This design was run with a modified .lib file in place of the original IHP SG13G2 PDK's. Gate delays, capacitances and power were changed (see the excerpt below), so these are not the results of the original IHP SG13G2. The PDK's .lef, .gds and wire RC files are unchanged.

--- src/rtl/tt_add_arb_pkg.sv ---
// Shared types and constants for the round-robin shared-adder arbiter.
package tt_add_arb_pkg;

    typedef enum logic {
        ST_EMPTY = 1'b0,
        ST_FULL  = 1'b1
    } arb_state_e;

    localparam int ARB_NREQ_MIN = 2;
    localparam int ARB_NREQ_MAX = 8;

endpackage

--- src/rtl/tt_add_arbiter_if.sv ---
// Requester and response handshake bundle for tt_add_arbiter.
interface tt_add_arbiter_if #(
    parameter int NREQ = 4,
    parameter int W    = 8
) ();
    localparam int IDW = $clog2(NREQ);

    logic [NREQ-1:0]        req_valid;
    logic [NREQ-1:0]        req_ready;
    logic [NREQ-1:0][W-1:0] req_a;
    logic [NREQ-1:0][W-1:0] req_b;
    logic                   rsp_valid;
    logic                   rsp_ready;
    logic [W-1:0]           rsp_data;
    logic                   rsp_carry;
    logic [IDW-1:0]         rsp_id;

    // The requesters plus the response consumer form the master side.
    modport master (
        output req_valid, req_a, req_b, rsp_ready,
        input  req_ready, rsp_valid, rsp_data, rsp_carry, rsp_id
    );

    modport slave (
        input  req_valid, req_a, req_b, rsp_ready,
        output req_ready, rsp_valid, rsp_data, rsp_carry, rsp_id
    );
endinterface

--- src/rtl/tt_rr_pick.sv ---
// Combinational round-robin picker: first asserted request after last_i, wrapping.
module tt_rr_pick #(
    parameter  int NREQ = 4,
    localparam int IDW  = $clog2(NREQ)
) (
    input  logic [NREQ-1:0] req_i,
    input  logic [IDW-1:0]  last_i,
    output logic [NREQ-1:0] grant_o,
    output logic [IDW-1:0]  idx_o,
    output logic            any_o
);

    always_comb begin
        int cand;
        cand    = 0;
        idx_o   = '0;
        any_o   = 1'b0;
        // Offset NREQ wraps back to last_i itself, so it is checked last.
        for (int k = 1; k <= NREQ; k++) begin
            cand = (int'(last_i) + k) % NREQ;
            if (!any_o && req_i[IDW'(cand)]) begin
                any_o = 1'b1;
                idx_o = IDW'(cand);
            end
        end
        grant_o = any_o ? (NREQ'(1) << idx_o) : '0;
    end

endmodule

--- src/rtl/tt_add_arbiter.sv ---
// Round-robin arbiter sharing one W-bit adder among NREQ requesters.
// Define TT_ADD_ARB_SATURATE_EN to saturate rsp_data on overflow instead of wrapping.
module tt_add_arbiter
    import tt_add_arb_pkg::*;
#(
    parameter  int NREQ = 4,
    parameter  int W    = 8,
    localparam int IDW  = $clog2(NREQ)
) (
    input logic             clk,
    input logic             rst,
    tt_add_arbiter_if.slave bus
);

    arb_state_e     state_q;
    logic [IDW-1:0] last_q;
    logic [W-1:0]   rsp_data_q;
    logic           rsp_carry_q;
    logic [IDW-1:0] rsp_id_q;

    logic [NREQ-1:0] grant;
    logic [IDW-1:0]  grant_idx;
    logic            grant_any;
    logic            can_accept;
    logic            accept;
    logic [W:0]      sum;
    logic [W-1:0]    rsp_data_d;

    tt_rr_pick #(.NREQ(NREQ)) u_pick (
        .req_i   (bus.req_valid),
        .last_i  (last_q),
        .grant_o (grant),
        .idx_o   (grant_idx),
        .any_o   (grant_any)
    );

    // A held result being taken this cycle frees the register for a refill.
    assign can_accept    = (state_q == ST_EMPTY) || bus.rsp_ready;
    assign accept        = can_accept && grant_any;
    assign bus.req_ready = accept ? grant : '0;

    assign sum = {1'b0, bus.req_a[grant_idx]} + {1'b0, bus.req_b[grant_idx]};

`ifdef TT_ADD_ARB_SATURATE_EN
    assign rsp_data_d = sum[W] ? '1 : sum[W-1:0];
`else
    assign rsp_data_d = sum[W-1:0];
`endif

    always_ff @(posedge clk or posedge rst) begin
        if (rst) begin
            state_q     <= ST_EMPTY;
            last_q      <= IDW'(NREQ - 1);
            rsp_data_q  <= '0;
            rsp_carry_q <= 1'b0;
            rsp_id_q    <= '0;
        end else if (accept) begin
            state_q     <= ST_FULL;
            last_q      <= grant_idx;
            rsp_data_q  <= rsp_data_d;
            rsp_carry_q <= sum[W];
            rsp_id_q    <= grant_idx;
        end else if (state_q == ST_FULL && bus.rsp_ready) begin
            state_q     <= ST_EMPTY;
        end
    end

    assign bus.rsp_valid = (state_q == ST_FULL);
    assign bus.rsp_data  = rsp_data_q;
    assign bus.rsp_carry = rsp_carry_q;
    assign bus.rsp_id    = rsp_id_q;

endmodule

--- src/flat_wrapper.sv ---
// flat-port wrapper written by rule: the top's interface ports become plain ports
module tt_add_arbiter_flat import tt_add_arb_pkg::*;
#(
    parameter  int NREQ = 4,
    parameter  int W    = 8,
    localparam int IDW  = $clog2(NREQ)
)
  (clk, rst, bus_req_valid, bus_req_a, bus_req_b, bus_rsp_ready, bus_req_ready, bus_rsp_valid, bus_rsp_data, bus_rsp_carry, bus_rsp_id);
  tt_add_arbiter_if #(.NREQ(NREQ), .W(W)) bus_i ();
  input logic clk;
  input logic rst;
  input wire logic [$bits(bus_i.req_valid)-1:0] bus_req_valid;
  input wire logic [$bits(bus_i.req_a)-1:0] bus_req_a;
  input wire logic [$bits(bus_i.req_b)-1:0] bus_req_b;
  input wire logic [$bits(bus_i.rsp_ready)-1:0] bus_rsp_ready;
  output wire logic [$bits(bus_i.req_ready)-1:0] bus_req_ready;
  output wire logic [$bits(bus_i.rsp_valid)-1:0] bus_rsp_valid;
  output wire logic [$bits(bus_i.rsp_data)-1:0] bus_rsp_data;
  output wire logic [$bits(bus_i.rsp_carry)-1:0] bus_rsp_carry;
  output wire logic [$bits(bus_i.rsp_id)-1:0] bus_rsp_id;
  assign bus_i.req_valid = bus_req_valid;
  assign bus_i.req_a = bus_req_a;
  assign bus_i.req_b = bus_req_b;
  assign bus_i.rsp_ready = bus_rsp_ready;
  assign bus_req_ready = bus_i.req_ready;
  assign bus_rsp_valid = bus_i.rsp_valid;
  assign bus_rsp_data = bus_i.rsp_data;
  assign bus_rsp_carry = bus_i.rsp_carry;
  assign bus_rsp_id = bus_i.rsp_id;
  tt_add_arbiter #(.NREQ(NREQ), .W(W)) u_core (.clk(clk), .rst(rst), .bus(bus_i));
endmodule
--- config.mk ---
export PLATFORM = ihp-sg13g2
export DESIGN_NAME = tt_add_arbiter_flat
export DESIGN_NICKNAME = d
export VERILOG_FILES = /design/src/rtl/tt_add_arb_pkg.sv /design/src/rtl/tt_add_arbiter_if.sv /design/src/rtl/tt_rr_pick.sv /design/src/rtl/tt_add_arbiter.sv /design/src/flat_wrapper.sv
export SDC_FILE = /design/constraint.sdc
export NUM_CORES = 1
export LEC_CHECK = 0
export BUFFER_PORTS_ARGS = -buffer_cell sg13g2_buf_2
export CAP_MARGIN = 20
export CORE_MARGIN = 24
export CORE_UTILIZATION = 35
export CTS_CLUSTER_SIZE = 4
export DETAILED_ROUTE_END_ITERATION = 10
export HOLD_SLACK_MARGIN = 0.08
export LIB_FILES = /design/modified/sg13g2_stdcell_typ_1p20V_25C.lib
export PLACE_DENSITY = 0.72
export SETUP_SLACK_MARGIN = 0.15
export SLEW_MARGIN = 10
export SYNTH_ARGS = -nofsm -noshare
export SYNTH_HDL_FRONTEND = slang
export SYNTH_SLANG_ARGS = --single-unit
--- constraint.sdc ---
create_clock -name clk -period 1.2 [get_ports clk]
set_input_delay 0.12 -clock clk [delete_from_list [all_inputs] [get_ports clk]]
set_output_delay 0.12 -clock clk [all_outputs]
set_load 0.01 [all_outputs]
--- ihp-sg13g2_excerpts/config.mk ---
# Excerpt of ihp-sg13g2/config.mk
# A value set with ?= is a default, which the design's own settings replace.
export DONT_USE_CELLS += \
sg13g2_lgcp_1 \
sg13g2_sighold \
sg13g2_slgcp_1 \
sg13g2_dfrbp_2
export IO_PLACER_V ?= Metal2
export IO_PLACER_H ?= Metal3
export MIN_ROUTING_LAYER    ?= Metal2
export MAX_ROUTING_LAYER    ?= Metal5
--- ihp-sg13g2_excerpts/tech.lef ---
# Excerpt of ihp-sg13g2/lef/sg13g2_tech.lef
LAYER Metal1
  TYPE ROUTING ;
  DIRECTION HORIZONTAL ;
  PITCH 0.42 ;
  WIDTH 0.16 ;
END Metal1
LAYER Metal2
  TYPE ROUTING ;
  DIRECTION VERTICAL ;
  PITCH 0.48 ;
  WIDTH 0.20 ;
END Metal2
LAYER Metal3
  TYPE ROUTING ;
  DIRECTION HORIZONTAL ;
  PITCH 0.42 ;
  WIDTH 0.20 ;
END Metal3
LAYER Metal4
  TYPE ROUTING ;
  DIRECTION VERTICAL ;
  PITCH 0.48 ;
  WIDTH 0.20 ;
END Metal4
LAYER Metal5
  TYPE ROUTING ;
  DIRECTION HORIZONTAL ;
  PITCH 0.42 ;
  WIDTH 0.20 ;
END Metal5
# Excerpt of ihp-sg13g2/lef/sg13g2_stdcell.lef
SITE CoreSite
  CLASS CORE ;
  SIZE 0.48 BY 3.78 ;
END CoreSite
--- ihp-sg13g2_excerpts/setRC.tcl ---
# Excerpt of ihp-sg13g2/setRC.tcl
# kohm/um and pF/um, for estimates until the routed wires are extracted.
set_layer_rc -layer Metal2 -resistance 2.53519E-03 -capacitance 1.69121E-04
set_layer_rc -layer Metal3 -resistance 1.54329E-03 -capacitance 1.82832E-04
set_layer_rc -layer Metal4 -resistance 6.31424E-04 -capacitance 1.66454E-04
set_layer_rc -layer Metal5 -resistance 6.84051E-04 -capacitance 8.57431E-05
set_wire_rc -signal -resistance 2.07259E-03 -capacitance 1.73072E-04
set_wire_rc -clock -resistance 2.48603E-03 -capacitance 1.44812E-04
--- ihp-sg13g2_excerpts/modified/cells.lib ---
/* modified .lib (not the original values) */
/* An excerpt, not the whole library; the values are the modified ones that the flow read. Cells:
   for some kinds of gate, the type with the most total area after synthesis of the first run. Some
   cells of the worst setup path after synthesis of the first run are included. Delay tables are
   given for some arcs of that path, cut to the rows and columns near its slews and loads. Of an
   arc's conditions, only those that set its delay on the path are kept. The other tables are
   samples, cut to their first index points. Everything else is left out. */
/* /design/modified/sg13g2_stdcell_typ_1p20V_25C.lib (modified) */
library (sg13g2_stdcell_typ_1p20V_25C) {
  delay_model : table_lookup;
  capacitive_load_unit (1,pf);
  leakage_power_unit : "1pW";
  time_unit : "1ns";
  voltage_unit : "1V";
  nom_voltage : 1.2;
  power_lut_template (POWER_7x7ds1) {
    variable_1 : input_transition_time;
    variable_2 : total_output_net_capacitance;
  }
  lu_table_template (TIMING_DELAY_7x7ds1) {
    variable_1 : input_net_transition;
    variable_2 : total_output_net_capacitance;
  }
  power_lut_template (passive_POWER_7x1ds1) {
    variable_1 : input_transition_time;
  }
  cell (sg13g2_a21o_1) {
    area : 12.7008;
    pin (X) {
      direction : "output";
      function : "((A1*A2)+B1)";
      max_capacitance : 0.3;
      timing () {
        related_pin : "B1";
        timing_sense : positive_unate;
        timing_type : combinational;
        when : "(A1 * !A2)";
        cell_fall (TIMING_DELAY_7x7ds1) {
          index_1 ("0.0186, 0.0966");
          index_2 ("0.001, 0.0234");
          values ( \
            "0.0522813, 0.0897567", \
            "0.071079, 0.10877" \
          );
        }
      }
    }
    pin (A1) {
      direction : "input";
      capacitance : 0.00271758;
    }
    pin (A2) {
      direction : "input";
      capacitance : 0.00280734;
    }
    pin (B1) {
      direction : "input";
      capacitance : 0.00263163;
    }
  }
  cell (sg13g2_a21oi_1) {
    area : 9.072;
    cell_leakage_power : 113.332;
    pin (Y) {
      direction : "output";
      function : "!((A1*A2)+B1)";
      max_capacitance : 0.3;
    }
    pin (A1) {
      direction : "input";
      capacitance : 0.00301392;
    }
    pin (A2) {
      direction : "input";
      capacitance : 0.00304949;
    }
    pin (B1) {
      direction : "input";
      capacitance : 0.00287829;
    }
  }
  cell (sg13g2_and3_1) {
    area : 12.7008;
    cell_leakage_power : 93.8637;
    pin (X) {
      direction : "output";
      function : "(A*B*C)";
      max_capacitance : 0.3;
      timing () {
        related_pin : "C";
        timing_sense : positive_unate;
        timing_type : combinational;
        cell_rise (TIMING_DELAY_7x7ds1) {
          index_1 ("0.0186, 0.0966, 0.174");
          index_2 ("0.001, 0.0234");
          values ( \
            "0.0741355, 0.128393", \
            "0.09504, 0.149768", \
            "0.110001, 0.165779" \
          );
        }
      }
    }
    pin (A) {
      direction : "input";
      capacitance : 0.00233286;
    }
    pin (B) {
      direction : "input";
      capacitance : 0.00231326;
    }
    pin (C) {
      direction : "input";
      capacitance : 0.00232068;
    }
  }
  cell (sg13g2_buf_16) {
    area : 45.36;
    cell_leakage_power : 1523.93;
    pin (X) {
      direction : "output";
      function : "A";
      max_capacitance : 4.8;
    }
    pin (A) {
      direction : "input";
      capacitance : 0.0182434;
    }
  }
  cell (sg13g2_buf_8) {
    area : 23.5872;
    pin (X) {
      direction : "output";
      function : "A";
      max_capacitance : 2.4;
      timing () {
        related_pin : "A";
        timing_sense : positive_unate;
        timing_type : combinational;
        cell_rise (TIMING_DELAY_7x7ds1) {
          index_1 ("0.0186, 0.0966");
          index_2 ("0.001, 0.1872, 0.312");
          values ( \
            "0.045255, 0.104256, 0.139788", \
            "0.0758796, 0.135833, 0.171245" \
          );
        }
      }
    }
    pin (A) {
      direction : "input";
      capacitance : 0.00916538;
    }
  }
  cell (sg13g2_dfrbpq_1) {
    area : 48.9888;
    cell_leakage_power : 403.308;
    pin (Q) {
      direction : "output";
      function : "IQ";
      max_capacitance : 0.3;
      timing () {
        related_pin : "CLK";
        timing_sense : non_unate;
        timing_type : rising_edge;
        cell_rise (TIMING_DELAY_7x7ds1) {
          index_1 ("0.0186, 0.0966, 0.174");
          index_2 ("0.001, 0.0234, 0.039");
          values ( \
            "0.140681, 0.1994, 0.238385", \
            "0.174495, 0.233732, 0.272821", \
            "0.197597, 0.256725, 0.295804" \
          );
        }
      }
    }
    pin (CLK) {
      direction : "input";
      capacitance : 0.00224344;
      internal_power () {
        rise_power (passive_POWER_7x1ds1) {
          index_1 ("0.0186, 0.0966");
          values ( \
            "0.00872697, 0.0084218" \
          );
        }
      }
    }
    pin (D) {
      direction : "input";
      capacitance : 0.00114989;
    }
    pin (RESET_B) {
      direction : "input";
      capacitance : 0.00412019;
    }
    ff (IQ,IQN) {
      clear : "RESET_B'";
      clocked_on : "CLK";
      next_state : "D";
    }
  }
  cell (sg13g2_inv_1) {
    area : 5.4432;
    cell_leakage_power : 47.8824;
    pin (Y) {
      direction : "output";
      function : "!(A)";
      max_capacitance : 0.3;
      timing () {
        related_pin : "A";
        timing_sense : negative_unate;
        timing_type : combinational;
        cell_rise (TIMING_DELAY_7x7ds1) {
          index_1 ("0.0186, 0.0966, 0.174");
          index_2 ("0.001, 0.0234, 0.039");
          values ( \
            "0.0160405, 0.0662196, 0.0999469", \
            "0.0310701, 0.0993556, 0.134427", \
            "0.0385783, 0.125603, 0.164765" \
          );
        }
      }
    }
    pin (A) {
      direction : "input";
      capacitance : 0.00312552;
    }
  }
  cell (sg13g2_mux4_1) {
    area : 38.1024;
    cell_leakage_power : 367.33;
    pin (X) {
      direction : "output";
      function : "(A0*(!S0*!S1))+(A1*(S0*!S1))+(A2*(!S0*S1))+(A3*(S0*S1))";
      max_capacitance : 0.3;
      timing () {
        related_pin : "S0";
        timing_sense : negative_unate;
        timing_type : combinational;
        when : "(A2 * !A3 * S1)";
        cell_fall (TIMING_DELAY_7x7ds1) {
          index_1 ("0.0186, 0.0966, 0.174");
          index_2 ("0.001, 0.0234, 0.039");
          values ( \
            "0.185093, 0.26199, 0.300205", \
            "0.222707, 0.299469, 0.337787", \
            "0.246701, 0.32338, 0.361281" \
          );
        }
      }
      internal_power () {
        related_pin : "S1";
        rise_power (POWER_7x7ds1) {
          index_1 ("0.0186, 0.0966, 0.174");
          index_2 ("0.001, 0.0234");
          values ( \
            "0.00565172, 0.00587911", \
            "0.0058747, 0.00615013", \
            "0.00608138, 0.0062897" \
          );
        }
      }
    }
    pin (A0) {
      direction : "input";
      capacitance : 0.00228157;
    }
    pin (A1) {
      direction : "input";
      capacitance : 0.00226299;
    }
    pin (A2) {
      direction : "input";
      capacitance : 0.00228046;
    }
    pin (A3) {
      direction : "input";
      capacitance : 0.0023311;
    }
    pin (S0) {
      direction : "input";
      capacitance : 0.006764;
    }
    pin (S1) {
      direction : "input";
      capacitance : 0.0041148;
    }
  }
  cell (sg13g2_nand2_1) {
    area : 7.2576;
    cell_leakage_power : 60.1217;
    pin (Y) {
      direction : "output";
      function : "!(A*B)";
      max_capacitance : 0.3;
    }
    pin (A) {
      direction : "input";
      capacitance : 0.00204901;
    }
    pin (B) {
      direction : "input";
      capacitance : 0.00211447;
    }
  }
  cell (sg13g2_nand3_1) {
    area : 9.072;
    pin (Y) {
      direction : "output";
      function : "!(A*B*C)";
      max_capacitance : 0.3;
      timing () {
        related_pin : "A";
        timing_sense : negative_unate;
        timing_type : combinational;
        cell_rise (TIMING_DELAY_7x7ds1) {
          index_1 ("0.0186, 0.0966");
          index_2 ("0.001, 0.0234, 0.039");
          values ( \
            "0.0130655, 0.0455875, 0.0676393", \
            "0.02514, 0.0675077, 0.0902685" \
          );
        }
      }
    }
    pin (A) {
      direction : "input";
      capacitance : 0.00204464;
    }
    pin (B) {
      direction : "input";
      capacitance : 0.00213674;
    }
    pin (C) {
      direction : "input";
      capacitance : 0.00211521;
    }
  }
  cell (sg13g2_nor2_1) {
    area : 7.2576;
    cell_leakage_power : 77.9481;
    pin (Y) {
      direction : "output";
      function : "!(A+B)";
      max_capacitance : 0.3;
    }
    pin (A) {
      direction : "input";
      capacitance : 0.00261498;
    }
    pin (B) {
      direction : "input";
      capacitance : 0.00251039;
    }
  }
  cell (sg13g2_nor3_2) {
    area : 16.3296;
    pin (Y) {
      direction : "output";
      function : "!(A+B+C)";
      max_capacitance : 0.6;
      timing () {
        related_pin : "B";
        timing_sense : negative_unate;
        timing_type : combinational;
        cell_fall (TIMING_DELAY_7x7ds1) {
          index_1 ("0.0186, 0.0966");
          index_2 ("0.001, 0.0468");
          values ( \
            "0.0145579, 0.0442612", \
            "0.029687, 0.070509" \
          );
        }
      }
    }
    pin (A) {
      direction : "input";
      capacitance : 0.00495333;
    }
    pin (B) {
      direction : "input";
      capacitance : 0.00494655;
    }
    pin (C) {
      direction : "input";
      capacitance : 0.00479179;
    }
  }
  cell (sg13g2_o21ai_1) {
    area : 9.072;
    cell_leakage_power : 105.111;
    pin (Y) {
      direction : "output";
      function : "!((A1+A2)*B1)";
      max_capacitance : 0.3;
      timing () {
        related_pin : "A1";
        timing_sense : negative_unate;
        timing_type : combinational;
        cell_rise (TIMING_DELAY_7x7ds1) {
          index_1 ("0.0186, 0.0966");
          index_2 ("0.001, 0.0234");
          values ( \
            "0.0401049, 0.134176", \
            "0.057209, 0.153619" \
          );
        }
      }
    }
    pin (A1) {
      direction : "input";
      capacitance : 0.0032704;
    }
    pin (A2) {
      direction : "input";
      capacitance : 0.00324038;
    }
    pin (B1) {
      direction : "input";
      capacitance : 0.00311334;
    }
  }
  cell (sg13g2_or2_1) {
    area : 9.072;
    cell_leakage_power : 116.044;
    pin (X) {
      direction : "output";
      function : "(A+B)";
      max_capacitance : 0.3;
      timing () {
        related_pin : "A";
        timing_sense : positive_unate;
        timing_type : combinational;
        cell_fall (TIMING_DELAY_7x7ds1) {
          index_1 ("0.0186, 0.0966, 0.174");
          index_2 ("0.001, 0.0234, 0.039");
          values ( \
            "0.0871646, 0.147933, 0.1818", \
            "0.114763, 0.176305, 0.210201", \
            "0.134039, 0.197163, 0.23132" \
          );
        }
      }
    }
    pin (A) {
      direction : "input";
      capacitance : 0.00241938;
    }
    pin (B) {
      direction : "input";
      capacitance : 0.00225118;
    }
  }
  cell (sg13g2_xnor2_1) {
    area : 14.5152;
    cell_leakage_power : 222.034;
    pin (Y) {
      direction : "output";
      function : "!(A^B)";
      max_capacitance : 0.3;
      timing () {
        related_pin : "A";
        timing_sense : non_unate;
        timing_type : combinational;
        cell_rise (TIMING_DELAY_7x7ds1) {
          index_1 ("0.0186, 0.0966, 0.174");
          index_2 ("0.001, 0.0234, 0.039");
          values ( \
            "0.0478686, 0.164045, 0.243185", \
            "0.0721053, 0.192353, 0.271814", \
            "0.0871615, 0.216803, 0.29695" \
          );
        }
      }
      internal_power () {
        related_pin : "B";
        rise_power (POWER_7x7ds1) {
          index_1 ("0.0186, 0.0966, 0.174");
          index_2 ("0.001, 0.0234, 0.039");
          values ( \
            "0.00731829, 0.00728787, 0.00712184", \
            "0.00700807, 0.00715311, 0.00711787", \
            "0.00701321, 0.00716594, 0.00711534" \
          );
        }
      }
    }
    pin (A) {
      direction : "input";
      capacitance : 0.00528448;
    }
    pin (B) {
      direction : "input";
      capacitance : 0.00478301;
    }
  }
}
The following results are with the modified .lib, not the original.
# After elaboration in Yosys (flattened, before gate mapping)
# Cells that the tools add are included.
# W data, S select, Z words.
# word_totals
out_inout_bits,16
latch_bits,0
romBits,0
mem_bits_rw,0
register_bits,14
n_memories,0
in_bits,71
# classes
eq_ne,0
n_reduce_logical,10
shift,1
n_lt_le_gt_ge,5
multipliers,0
add_sub_neg,5
muxes,28
n_div,0
bitwise_logic,1
# ops
cell,n
$bmux W8 S2,2
$lt A2 B4 Y1 const B,4
$mux W8,2
$mux W1,14
$add A8 B8 Y9,1
$bmux W1 S2,4
$mux W2,4
$mux W4,2
$logic_and A1 B1 Y1,5
$add A2 B1 Y2 const B,2
$add A2 B2 Y2 const B,2
$shl A1 B2 Y4 const A,1
$logic_not A1 Y1,3
$lt A2 B3 Y1 const B,1
$reduce_bool A2 Y1,1
$logic_or A1 B1 Y1,1
$not A1 Y1,1

# Depth between registers and ports, before layout
# Gate-level depths: netlist of the first run.
# logic_depth
word_depth,17
ltp_mapped,11

# By module
# A second synthesis of the first run with hierarchy kept.
# hier_totals
cells_unflattened,168
hier_area_um2,2667.0
# by_module_without_submodules
module,area_per_inst_um2,n_inst,cells_each,seq_area_each_um2
tt_add_arbiter,2355.0,1,132,685.8
tt_rr_pick,312.0,1,36,0.0

# Worst setup path after synthesis of the first run
# No wires, ideal clock.
# synth_timing
kind,input -> register
from,in bus_req_valid[0]
to,reg u_core.rsp_data_q[7] (netlist: u_core.bus.rsp_data[7])
t_arrival_ps,1026
stages,11
slack_ps,72
path_cell_list,or2_1 > nand3_1 > and3_1 > buf_8 > buf_16 > mux4_1 > a21o_1 > a221oi_1 > nor3_2 > or4_1 > nand3_1
# synth_via
elab_chain_cells,16
# synth_lines
item,line_no,source
start: declaration,flat_wrapper.sv:12,input wire logic [$bits(bus_i.req_valid)-1:0] bus_req_valid;
$bmux W1 S2,tt_rr_pick.sv:21,if (!any_o && req_i[IDW'(cand)]) begin
$mux W1 (implied by the code) (2 in a row),tt_rr_pick.sv:21,
$mux W1,tt_rr_pick.sv:21,
$logic_not A1 Y1,tt_rr_pick.sv:21,
$logic_and A1 B1 Y1,tt_rr_pick.sv:21,
$mux W1,tt_rr_pick.sv:21,
$logic_not A1 Y1,tt_rr_pick.sv:21,
$logic_and A1 B1 Y1,tt_rr_pick.sv:21,
$mux W1,tt_rr_pick.sv:21,
$logic_not A1 Y1,tt_rr_pick.sv:21,
$logic_and A1 B1 Y1,tt_rr_pick.sv:21,
$mux W2,tt_rr_pick.sv:21,
$bmux W8 S2,tt_add_arbiter.sv:42,"assign sum = {1'b0, bus.req_a[grant_idx]} + {1'b0, bus.req_b[grant_idx]};"
$mux W8 (implied by the code),tt_add_arbiter.sv:42,
$add A8 B8 Y9,tt_add_arbiter.sv:42,
end signal: assignment,tt_add_arbiter.sv:60,rsp_data_q <= rsp_data_d;
end: declaration,tt_add_arbiter.sv:17,logic [W-1:0] rsp_data_q;
# Parallel ways exist; a longest one is shown, timed or not. The select of a mux whose other input is x is not followed.
# A chain may end at the register's enable or synchronous reset.

# Worst setup path after layout of the first run
# layout_timing
from,reg u_core.last_q[1]
to,reg u_core.rsp_data_q[5] (netlist: u_core.bus.rsp_data[5])
# layout_via
elab_chain_cells,17
# layout_lines
item,line_no,source
start: declaration,tt_add_arbiter.sv:16,logic [IDW-1:0] last_q;
start signal: assignment,tt_add_arbiter.sv:53,last_q <= IDW'(NREQ - 1);
start signal: assignment,tt_add_arbiter.sv:59,last_q <= grant_idx;
$add A2 B1 Y2,tt_rr_pick.sv:20,cand = (int'(last_i) + k) % NREQ;
$bmux W1 S2,tt_rr_pick.sv:21,
$mux W1 (implied by the code) (2 in a row),tt_rr_pick.sv:21,
$mux W1,tt_rr_pick.sv:21,
$logic_not A1 Y1,tt_rr_pick.sv:21,
$logic_and A1 B1 Y1,tt_rr_pick.sv:21,
$mux W1,tt_rr_pick.sv:21,
$logic_not A1 Y1,tt_rr_pick.sv:21,
$logic_and A1 B1 Y1,tt_rr_pick.sv:21,
$mux W1,tt_rr_pick.sv:21,
$logic_not A1 Y1,tt_rr_pick.sv:21,
$logic_and A1 B1 Y1,tt_rr_pick.sv:21,
$mux W2,tt_rr_pick.sv:21,
$bmux W8 S2,tt_add_arbiter.sv:42,
$mux W8 (implied by the code),tt_add_arbiter.sv:42,
$add A8 B8 Y9,tt_add_arbiter.sv:42,
# Parallel ways exist; a longest one is shown, timed or not. The select of a mux whose other input is x is not followed.

# Use of the excerpt's cells after synthesis of the first run
# synth_cell_usage
cell,n,total_area_um2
dfrbpq_1,14,685.8
mux4_1,17,647.7
xnor2_1,16,232.2
o21ai_1,13,117.9
a21oi_1,12,108.9
inv_1,19,103.4
nand2_1,13,94.3
or2_1,10,90.7
a21o_1,6,76.2
and3_1,6,76.2
nor2_1,8,58.1
nand3_1,6,54.4
buf_16,1,45.4
buf_8,1,23.6
nor3_2,1,16.3
other types (13),35,390.0
total,178,2821.3

# Worst setup path after synthesis of the first run, arc by arc
# No wires, ideal clock.
# synth_launch
kind,input -> register
port_arrival_ns,0.1200
# synth_arcs
cell,pins,edges,input_slew_ns,load_pF,arc_delay_ns
or2_1,A to X,fall to fall,0.0000,0.0020,0.0834
nand3_1,C to Y,fall to rise,0.0234,0.0046,0.0223
and3_1,C to X,rise to rise,0.0200,0.0093,0.0946
buf_8,A to X,rise to rise,0.0404,0.0347,0.0645
buf_16,A to X,rise to rise,0.0256,0.0644,0.0582
mux4_1,S0 to X,rise to fall,0.0244,0.0098,0.2180
a21o_1,B1 to X,fall to fall,0.0562,0.0060,0.0697
a221oi_1,B2 to Y,fall to rise,0.0212,0.0050,0.0832
nor3_2,B to Y,rise to fall,0.0760,0.0118,0.0346
or4_1,C to X,fall to fall,0.0230,0.0020,0.1614
nand3_1,A to Y,fall to rise,0.0367,0.0011,0.0161
# synth_path_end
t_arrival_ns,1.0259
required_time_ns,1.0975
slack_ns,0.0716

The following results are with the modified .lib, not the original.
==> results of run 1 <==
through the flow:
step	area, sq um	utilization [%]	instances	hold WS, ns
floorplan	2823	-	178	0.1995
global placement	3696	47.36	279	0.2111
detailed placement	3696	47.36	279	0.2134
CTS	3799	48.69	286	0.1094
global route	3845	49.27	288	0.1131
finish	3845	49.27	288	0.1108
worst min-delay path, cell delays in order:
cell and delay [ns]:
buf_2 0.04, nor2b_1 0.02, nand2b_1 0.03
logic make-up after synthesis:
group	count (synthesis)	synth area share [%]
simple gates	59	18.97
mux	19	24.25
buf+inv	29	8.618
xor+xnor	21	10.80
flops	14	24.31
compound gates	36	13.05
final cells by class:
class / count / area (sq um)
inverters: 19 / 103.4
multi-input cells: 135 / 1896
fillers: 491 / 3959
repair buffers: 117 / 1112
flip-flops and latches: 14 / 689.5
clock buffers: 3 / 43.55
final timing paths:
check,slack (ns),to,cells after the start,from
max in group asynchronous,0.76,u_core.bus.rsp_data[4],3,rst
max,0.07,u_core.bus.rsp_data[5],10,u_core.last_q[1]
min,0.11,u_core.bus.rsp_valid,3,bus_rsp_ready
min reg2reg,0.22,u_core.bus.rsp_data[2],2,u_core.bus.rsp_data[2]
max reg2reg,0.07,u_core.bus.rsp_data[5],10,u_core.last_q[1]
min in group asynchronous,0.26,u_core.bus.rsp_data[6],2,rst
timing repair:
| item | in CTS | in global routing |
|---|---|---|
| gates resized for setup | 7 | 5 |
| pin swaps | 5 | 9 |
| endpoints found under the setup margin | 6 | 8 |
| setup buffers | 4 | 2 |
state kept, by name, indices dropped and copies added, names as in the netlist:
| register | flops |
|---|---|
| u_core.bus.rsp_valid | 1 |
| u_core.bus.rsp_id | 2 |
| u_core.bus.rsp_carry | 1 |
| u_core.last_q | 2 |
| u_core.bus.rsp_data | 8 |
where the power goes:
part / switching, mW / internal (mW) / total, mW
registers: 0.0594 / 0.693 / 0.752
logic: 0.639 / 0.834 / 1.47
clock network: 0.0812 / 0.0874 / 0.169
layer usage:
metal | global-route usage [%] | up-vias | share of wire (%)
Metal2 | 12.51 | 642 | 53
Metal1 | - | 881 | -
Metal5 | 0 | - | 0
Metal3 | 8.333 | 11 | 46
Metal4 | 0 | 0 | 1.2
layout by cell type (no fill, tap or decap):
cell type	netlist	routed
mux2_1	2	2
buf_2	3	87
buf_1	4	23
nand3_1	6	6
mux4_1	17	17
xnor2_1	16	16
inv_1	19	19
or4_1	1	1
or2_1	10	10
a221oi_1	3	3
nand2b_1	4	4
and2_1	3	3
nor3_1	4	4
nor2b_1	1	1
xor2_1	5	5
a21o_1	6	6
dfrbpq_1	14	12
a21oi_1	12	12
and3_1	6	5
nand2_2	0	1
nor2_1	8	8
and3_2	0	1
buf_8	1	6
nand2_1	13	12
dfrbpq_2	0	2
o21ai_1	13	13
buf_4	1	4
nand4_1	2	2
a22oi_1	2	2
nor3_2	1	1
==> impl_metrics.yaml, run 1 <==
finish:
  syn_to_final_growth_pct: 36.27
  drive_gt1_share_pct: 35.42
  fin_nets: 361
  n_antenna_cell: 0
clocking:
  cts.path.max_buffers: 2
  root_buffer: "buf_4"
  clkTransAtPathRegs_ns: 0.03
  clk_latency_ns: 0.14
  cts.sinks: 14
  cts_tree: "built"
  htreeDepth: 1
  cts_hold_buf: 0
  cts_made_buffers: 3
setup_path:
  cp_top_family: "multiplexers"
  critPathArrivalTime_ns: 1.17
  cpPeakStageDelay_ns: 0.22
  crit_fanout: 7
  path_class: "reg2reg"
  start_kind: "flop"
  path_cells: "inv_1 -> nand3_1 -> and3_2 -> buf_8 -> mux4_1 -> o21ai_1 -> a21o_1 -> a22oi_1 -> xnor2_1 -> mux2_1"
  crit_path_end_kind: "flop"
  required_ns: 1.23
  cp_slowest_cell: "mux4_1"
  crit_buf_inv: 2
die:
  die-area_sq_mm: 0.01898
  start_util_pct: 36.15
  core_area_sq_mm: 0.007804
  pin_count: 87
  std_cell_rows: 23
  die_w_um: 137.8
  die_h_um: 137.8
  taps: 0
synth:
  synthCells: 178
  ys_ff_latch: 14
  synth_top_area_cell: "dfrbpq_1"
  yosys_warnings: 1
  ys_top_cells_by_count: "inv_1, mux4_1, xnor2_1, dfrbpq_1"
  ys_top_cells_by_area: "dfrbpq_1, mux4_1, xnor2_1, o21ai_1, a21oi_1"
  synth_fp_nets: 249
  syn_area_per_cell_sq_um: 15.85
  yosys.cell_count.top_type: "inv_1"
  syn_area_sq_mm: 0.002821
  yosysTopAreaCellShare_pct: 24.31
  ys.flop_type: "dfrbpq_1"
  synth_cell_type_count: 28
  seq_area_frac_synth_pct: 24.31
sta:
  drv_fanout: 0
  fin_crit_sh_pct: 94.41
  skew_ns: 0.0005704
  fmax_mhz: 882.7
  tns_ns: 0
  finalMaxSlewViolations: 0
  slew_headroom_pct: 92.47
  rsz0062_at_grt: "yes"
  period_needed_ns: 1.133
  final-hold-violation-count: 0
  worst_pin_slew_ns: 0.1889
  fin_ws_ns: 0.06707
  setup_viol: 0
drt:
  wl_metal3_mm: 3.354
  finalWirelength_mm: 7.321
  wl_per_cell_um: 25.42
  first_iter_violations: 58
  vias: 1534
  drcViolationCount: 0
  dr.pass1.iters: 4
  wl_metal2_mm: 3.874
  metal4_length_um: 91
  antenna_left: 0
  viasPerCell: 5.326
power:
  p_per_area_mw_per_mm2: 622.9
  vdd_drop_max_mv: 4.091
  finalPower_mw: 2.395
  p_leak_nw: 198.5
grt:
  grt_max_degree: 9
  grt_usage_pct: 5.092
  grt_pass1_wl_mm: 10.94
  grt_pass1_vias: 1709
  antenna_found_initial: 0
  overflow: 0
run_status:
  status: "finished clean"
place:
  finalWeightedCongestion: 0.5682
  hpwl_mm: 6.496
  io_buffer_count: 86
  post-place-ws_ns: -0.01889
job:
  drv_cap: 0
worst_hold_path:
  hold_path_class: "in2reg"
No activity file was read; power rests on OpenSTA's default activity.
==> inputs of run 2 (changes only) <==
PLACE_DENSITY = 0.7   (was 0.72)
clock period = 1.45 ns   (was 1.2 ns; I/O delays follow)
The following results are with the modified .lib, not the original.
==> run 2 against run 1 <==
Net effect:
- largest power group unchanged
- hold slack improved by 0.031 ns
- sequential power decreased by 18%
- utilization fell by 1.9 points
- combinational power is 22% lower
- setup slack better by 0.16 ns
- largest cell class unchanged
- count of clock-buffer cells in the layout did not move
- sequential share of layout area is 0.61 points higher
==> impl_metrics.yaml, run 2 (synthesis gave the netlist of run 1 again) <==
clocking:
  cts.sinks: 14
  cts_tree: "built"
  root_buffer: "buf_4"
  cts_hold_buf: 0
  htreeDepth: 1
  clk_latency_ns: 0.14
  cts.path.max_buffers: 2
  cts_made_buffers: 3
  clkTransAtPathRegs_ns: 0.03
setup_path:
  critPathArrivalTime_ns: 1.25
  cp_slowest_cell: "mux4_1"
  crit_buf_inv: 2
  r2r_end: "u_core.bus.rsp_data[5]"
  reg2reg_depth: 10
  cpPeakStageDelay_ns: 0.23
  cp_top_family: "multiplexers"
  rrSetupSlack_ns: 0.23
  r2r_start: "u_core.last_q[1]"
  path_cells: "inv_1 -> nand3_1 -> and3_2 -> buf_8 -> mux4_1 -> a22oi_1 -> a21o_1 -> a22oi_1 -> xnor2_1 -> mux2_1"
  path_common_cell: "a22oi_1"
  path_class: "reg2reg"
  crit_path_end_kind: "flop"
  crit_fanout: 8
  required_ns: 1.48
  start_kind: "flop"
finish:
  largest_reg_flops: 8
  n_antenna_cell: 0
  fin_nets: 348
  layout_common_cells: "buf_2, inv_1, mux4_1"
  final_common_cell: "buf_2"
  drive_gt1_share_pct: 35.64
  syn_to_final_growth_pct: 31.13
sta:
  drv_fanout: 0
  slew_headroom_pct: 93.05
  period_needed_ns: 1.223
  worst_pin_slew_ns: 0.1743
  tns_ns: 0
  finalMaxSlewViolations: 0
  setup_viol: 0
  fmax_mhz: 817.4
  rsz0062_at_grt: "no"
  fin_ws_ns: 0.2266
  final-hold-violation-count: 0
  skew_ns: 0.003527
  fin_crit_sh_pct: 84.37
power:
  p_leak_nw: 204.1
  vdd_drop_max_mv: 4.025
  p_per_area_mw_per_mm2: 513.8
worst_hold_path:
  hold_depth: 3
  worstHoldEndpoint: "u_core.bus.rsp_valid"
  hp-start: "bus_rsp_ready"
  hold_path_class: "in2reg"
drt:
  dr.pass1.iters: 4
  finalWirelength_mm: 7.418
  first_iter_violations: 64
  drcViolationCount: 0
  viasPerCell: 5.575
  wl_per_cell_um: 26.97
  antenna_left: 0
  vias: 1533
grt:
  overflow: 0
  grt_max_degree: 9
  grt_usage_pct: 5.149
  grt_pass1_vias: 1662
  grt_pass1_wl_mm: 10.97
  antenna_found_initial: 0
die:
  std_cell_rows: 23
  pin_count: 87
  die-area_sq_mm: 0.01898
  die_w_um: 137.8
  start_util_pct: 36.15
  die_h_um: 137.8
  taps: 0
  core_area_sq_mm: 0.007804
place:
  finalWeightedCongestion: 0.5353
  hpwl_mm: 6.481
  io_buffer_count: 86
  post-place-ws_ns: 0.09556
job:
  drv_cap: 0
run_status:
  status: "finished clean"
==> run 2: cell count changes in the layout (fill, tap and decap cells not counted), sizes merged <==
| cell | previous run | this run |
|---|---|---|
| buf | 120 | 107 |
==> run 2: repair_timing <==
| action | in CTS | in global routing |
|---|---|---|
| setup buffers | 0 | 5 |
| resized for setup | 0 | 3 |
| endpoints found under the setup margin | 0 | 4 |
==> run 2: how the worst max path moves through the flow <==
stage	endpoint	start	slack, ns	cells past startpoint
finish	u_core.bus.rsp_data[5]	u_core.last_q[1]	0.23	10
global route	u_core.bus.rsp_data[5]	u_core.last_q[0]	0.14	10
CTS	u_core.bus.rsp_data[5]	u_core.last_q[1]	0.16	10
detailed placement	u_core.bus.rsp_data[5]	bus_req_valid[0]	0.1	11
global placement	u_core.bus.rsp_data[5]	bus_req_valid[0]	0.11	11
floorplan	u_core.bus.rsp_data[7]	bus_req_valid[0]	0.30	11
==> run 2: worst register-to-register path: cells and delay by family, from the launching register on <==
kind | cells | stage delay (ns)
multiplexers | 2 | 0.33
AO/OA/AOI/OAI | 3 | 0.18
XOR/XNOR | 1 | 0.08
flip-flops | 1 | 0.19
buffers and inverters | 2 | 0.14
AND/OR/NAND/NOR | 2 | 0.20
==> run 2: per-layer routing <==
metal   global-route usage, %  vias to the layer above  routed length, um
Metal1                      -                      854                  -
Metal2                  13.66                      669               4278
Metal3                  7.656                       10               3092
Metal4                      0                        0                 47
Metal5                      0                        -                  0
==> run 2: final cells by class <==
| type | count | area [sq um] |
|---|---|---|
| fill | 475 | 4104 |
| multi-input combinational | 135 | 1892 |
| timing repair buffer | 104 | 974.3 |
| sequential | 14 | 685.8 |
| inverter | 19 | 103.4 |
| clock buffer | 3 | 43.55 |
==> run 2: through the flow <==
step	std cells	util (%)	total power [mW]	hold slack (ns)	instance area [sq um]
after floorplan	178	-	1.424	0.2237	2821
after global placement	267	45.92	1.710	0.2106	3583
after detailed placement	267	45.92	1.727	0.2148	3583
after CTS	270	46.48	1.871	0.1391	3627
after global routing	275	47.41	2.045	0.1408	3700
final	275	47.41	1.901	0.1423	3700
==> run 2: power by group <==
part	total, mW	internal [mW]	switching, mW
sequential	0.618	0.571	0.0472
clock	0.138	0.0723	0.0651
combinational	1.15	0.626	0.519
total	1.90	1.27	0.632
==> inputs of run 3 (changes only) <==
ABC_AREA = 1   (was not set)
PLACE_DENSITY = 0.71   (was 0.7)
clock period = 0.98 ns   (was 1.45 ns; I/O delays follow)
The following results are with the modified .lib, not the original.
==> run 3 against run 2 <==
Net effect:
- sequential cell count did not move
- the flow now finishes with violations (negative setup slack)
- maximum frequency rose by 9.9%
- die area rose by 2.8%
- synthesized area rose by 4.3%
- non-clock buffer count rose by 27
- clock skew fell by 0.0023 ns
- critical path type unchanged
- first-iteration DRC count rose by 22%
- setup slack got worse by 0.36 ns
- hold slack got worse by 0.018 ns
- utilization rose by 5.6 points
==> impl_metrics.yaml, run 3 <==
run_status:
  status: "finished with violations"
  violations: "negative setup slack"
setup_path:
  path_cells: "buf_8 -> nand2b_1 -> nand2_2 -> nand4_1 -> buf_1 -> nand2_1 -> nor2_2 -> nor2_2 -> buf_2 -> a22oi_1 -> and2_1 -> xor2_1 -> inv_1 -> nand3_1 -> nand3_1 -> nand2_2"
  cp_top_family: "simple AND/OR/NAND/NOR gates"
  reg2reg_depth: 16
  cp_slowest_cell: "dfrbpq_2"
  start_kind: "flop"
  crit_path_end_kind: "flop"
  crit_buf_inv: 4
  crit_fanout: 8
  r2r_end: "u_core.bus.rsp_data[7]"
  required_ns: 1.02
  path_class: "reg2reg"
  cpPeakStageDelay_ns: 0.19
  r2r_start: "u_core.last_q[0]"
  critPathArrivalTime_ns: 1.15
  rrSetupSlack_ns: -0.13
die:
  taps: 0
  die_h_um: 139.7
  die_w_um: 139.7
  pin_count: 87
  std_cell_rows: 23
  start_util_pct: 36.92
  core_area_sq_mm: 0.007971
  die-area_sq_mm: 0.01951
synth:
  synth_top_area_cell: "dfrbpq_1"
  ys_ff_latch: 14
  seq_area_frac_synth_pct: 23.31
  ys_top_cells_by_count: "nand2_1, nor2_1, nand3_1, nand2_2, inv_1"
  ys.flop_type: "dfrbpq_1"
  yosysTopAreaCellShare_pct: 23.31
  synth_fp_nets: 340
  yosys.cell_count.top_type: "nand2_1"
  syn_area_per_cell_sq_um: 10.94
  yosys_warnings: 1
  syn_area_sq_mm: 0.002943
  ys_top_cells_by_area: "dfrbpq_1, nand2_1, nand2_2, nand3_1, nor2_1"
  synthCells: 269
  synth_cell_type_count: 29
finish:
  largest_reg_flops: 8
  final_common_cell: "buf_2"
  drive_gt1_share_pct: 42.07
  seq_area_sq_um: 687.7
  n_antenna_cell: 0
  final_cell_area_sq_mm: 0.004226
  fill_cells: 492
  multi_input_area_sq_mm: 0.002119
  fin_nets: 469
  layout_common_cells: "buf_2, nand2_1, nand2_2"
  syn_to_final_growth_pct: 43.59
clocking:
  cts_tree: "built"
  root_buffer: "buf_4"
  htreeDepth: 1
  cts_hold_buf: 0
  clk_latency_ns: 0.13
  cts.path.max_buffers: 2
  clkTransAtPathRegs_ns: 0.03
  cts_made_buffers: 3
  cts.sinks: 14
grt:
  grt_max_degree: 9
  grt_usage_pct: 5.612
  grt_pass1_wl_mm: 12.69
  grt_pass1_vias: 2099
  overflow: 0
  antenna_found_initial: 0
job:
  drv_cap: 0
sta:
  finalMaxSlewViolations: 0
  drv_fanout: 0
  fin_crit_sh_pct: 113.6
  holdWs_ns: 0.1242
  worst_pin_slew_ns: 0.1416
  skew_ns: 0.001220
  period_needed_ns: 1.114
  setup_viol: 10
  rsz0062_at_grt: "yes"
  slew_headroom_pct: 94.35
  final-hold-violation-count: 0
  fmax_mhz: 898.0
  tns_ns: -0.9013
  fin_ws_ns: -0.1336
worst_hold_path:
  hold_depth: 3
  hold_path_class: "in2reg"
  worstHoldEndpoint: "u_core.bus.rsp_valid"
  hp-start: "bus_rsp_ready"
drt:
  vias: 2072
  viasPerCell: 5.219
  finalWirelength_mm: 8.466
  drcViolationCount: 0
  antenna_left: 0
  dr.pass1.iters: 4
  first_iter_violations: 78
  wl_per_cell_um: 21.32
place:
  place_area_sq_mm: 0.003955
  post-place-ws_ns: -0.1393
  hpwl_mm: 7.346
  finalWeightedCongestion: 0.5171
  io_buffer_count: 86
run 3: cell types whose count changed after synthesis, moves of 10 or more:
cell	before	now
nor2b_1	1	12
nand3_1	6	24
nand2_1	13	77
mux4_1	17	0
nor2_1	8	28
xnor2_1	16	5
nand2_2	0	23
or2_1	10	0
run 3: area by class of cell:
class	instances	area share, %
clock buffers	4	1.202
inverters	22	3.306
multi-input cells	226	50.15
flip-flops and latches	14	16.27
repair buffers	131	29.07
run 3: worst max path at each step:
stage / startpoint / to / cells past startpoint
3_3_place_gp: u_core.last_q[0] / u_core.bus.rsp_data[7] / 25
5_1_grt: u_core.last_q[0] / u_core.bus.rsp_data[7] / 16
6_report: u_core.last_q[0] / u_core.bus.rsp_data[7] / 16
2_1_floorplan: u_core.last_q[0] / u_core.bus.rsp_data[7] / 26
4_1_cts: u_core.last_q[0] / u_core.bus.rsp_data[6] / 15
3_5_place_dp: u_core.last_q[0] / u_core.bus.rsp_data[6] / 24
run 3: worst register-to-register path: stages, from the launching register on:
cell and delay, ns:
dfrbpq_2 0.19, buf_8 0.07, nand2b_1 0.05, nand2_2 0.02, nand4_1 0.07, buf_1 0.07
nand2_1 0.02, nor2_2 0.03, nor2_2 0.08, buf_2 0.09, a22oi_1 0.05, and2_1 0.07
xor2_1 0.10, inv_1 0.03, nand3_1 0.02, nand3_1 0.04, nand2_2 0.01
run 3: what timing repair did:
| item | 4_1_cts | 5_1_grt |
|---|---|---|
| pin swaps | 8 | 11 |
| endpoints found under the setup margin | 15 | 16 |
| setup buffers | 3 | 3 |
| resized for setup | 18 | 19 |
run 3: metal layers:
metal | wire length [um] | global-route usage (%)
Metal3 | 3703 | 8.966
Metal2 | 4569 | 14.06
Metal5 | 0 | 0
Metal4 | 193 | 0
run 3: cell families (layout without fill, tap and decap cells):
logic type             after synthesis  in the layout  share of synthesized area, %
AND/OR/NAND/NOR                    188            188                         54.01
flip-flops                          14             14                         23.31
XOR/XNOR                             8              8                         3.946
AO/OA/AOI/OAI                       30             30                         10.59
buffers and inverters               29            157                         8.139
run 3: metrics by stage:
step,instances,util (%)
floorplan,269,-
global placement,387,49.62
detailed placement,387,49.62
CTS,394,51.72
global route,397,53.02
finish,397,53.02
Power of run 3 is not shown: default switching activity piles up to over one toggle a cycle in this logic, so the estimate is an artifact.
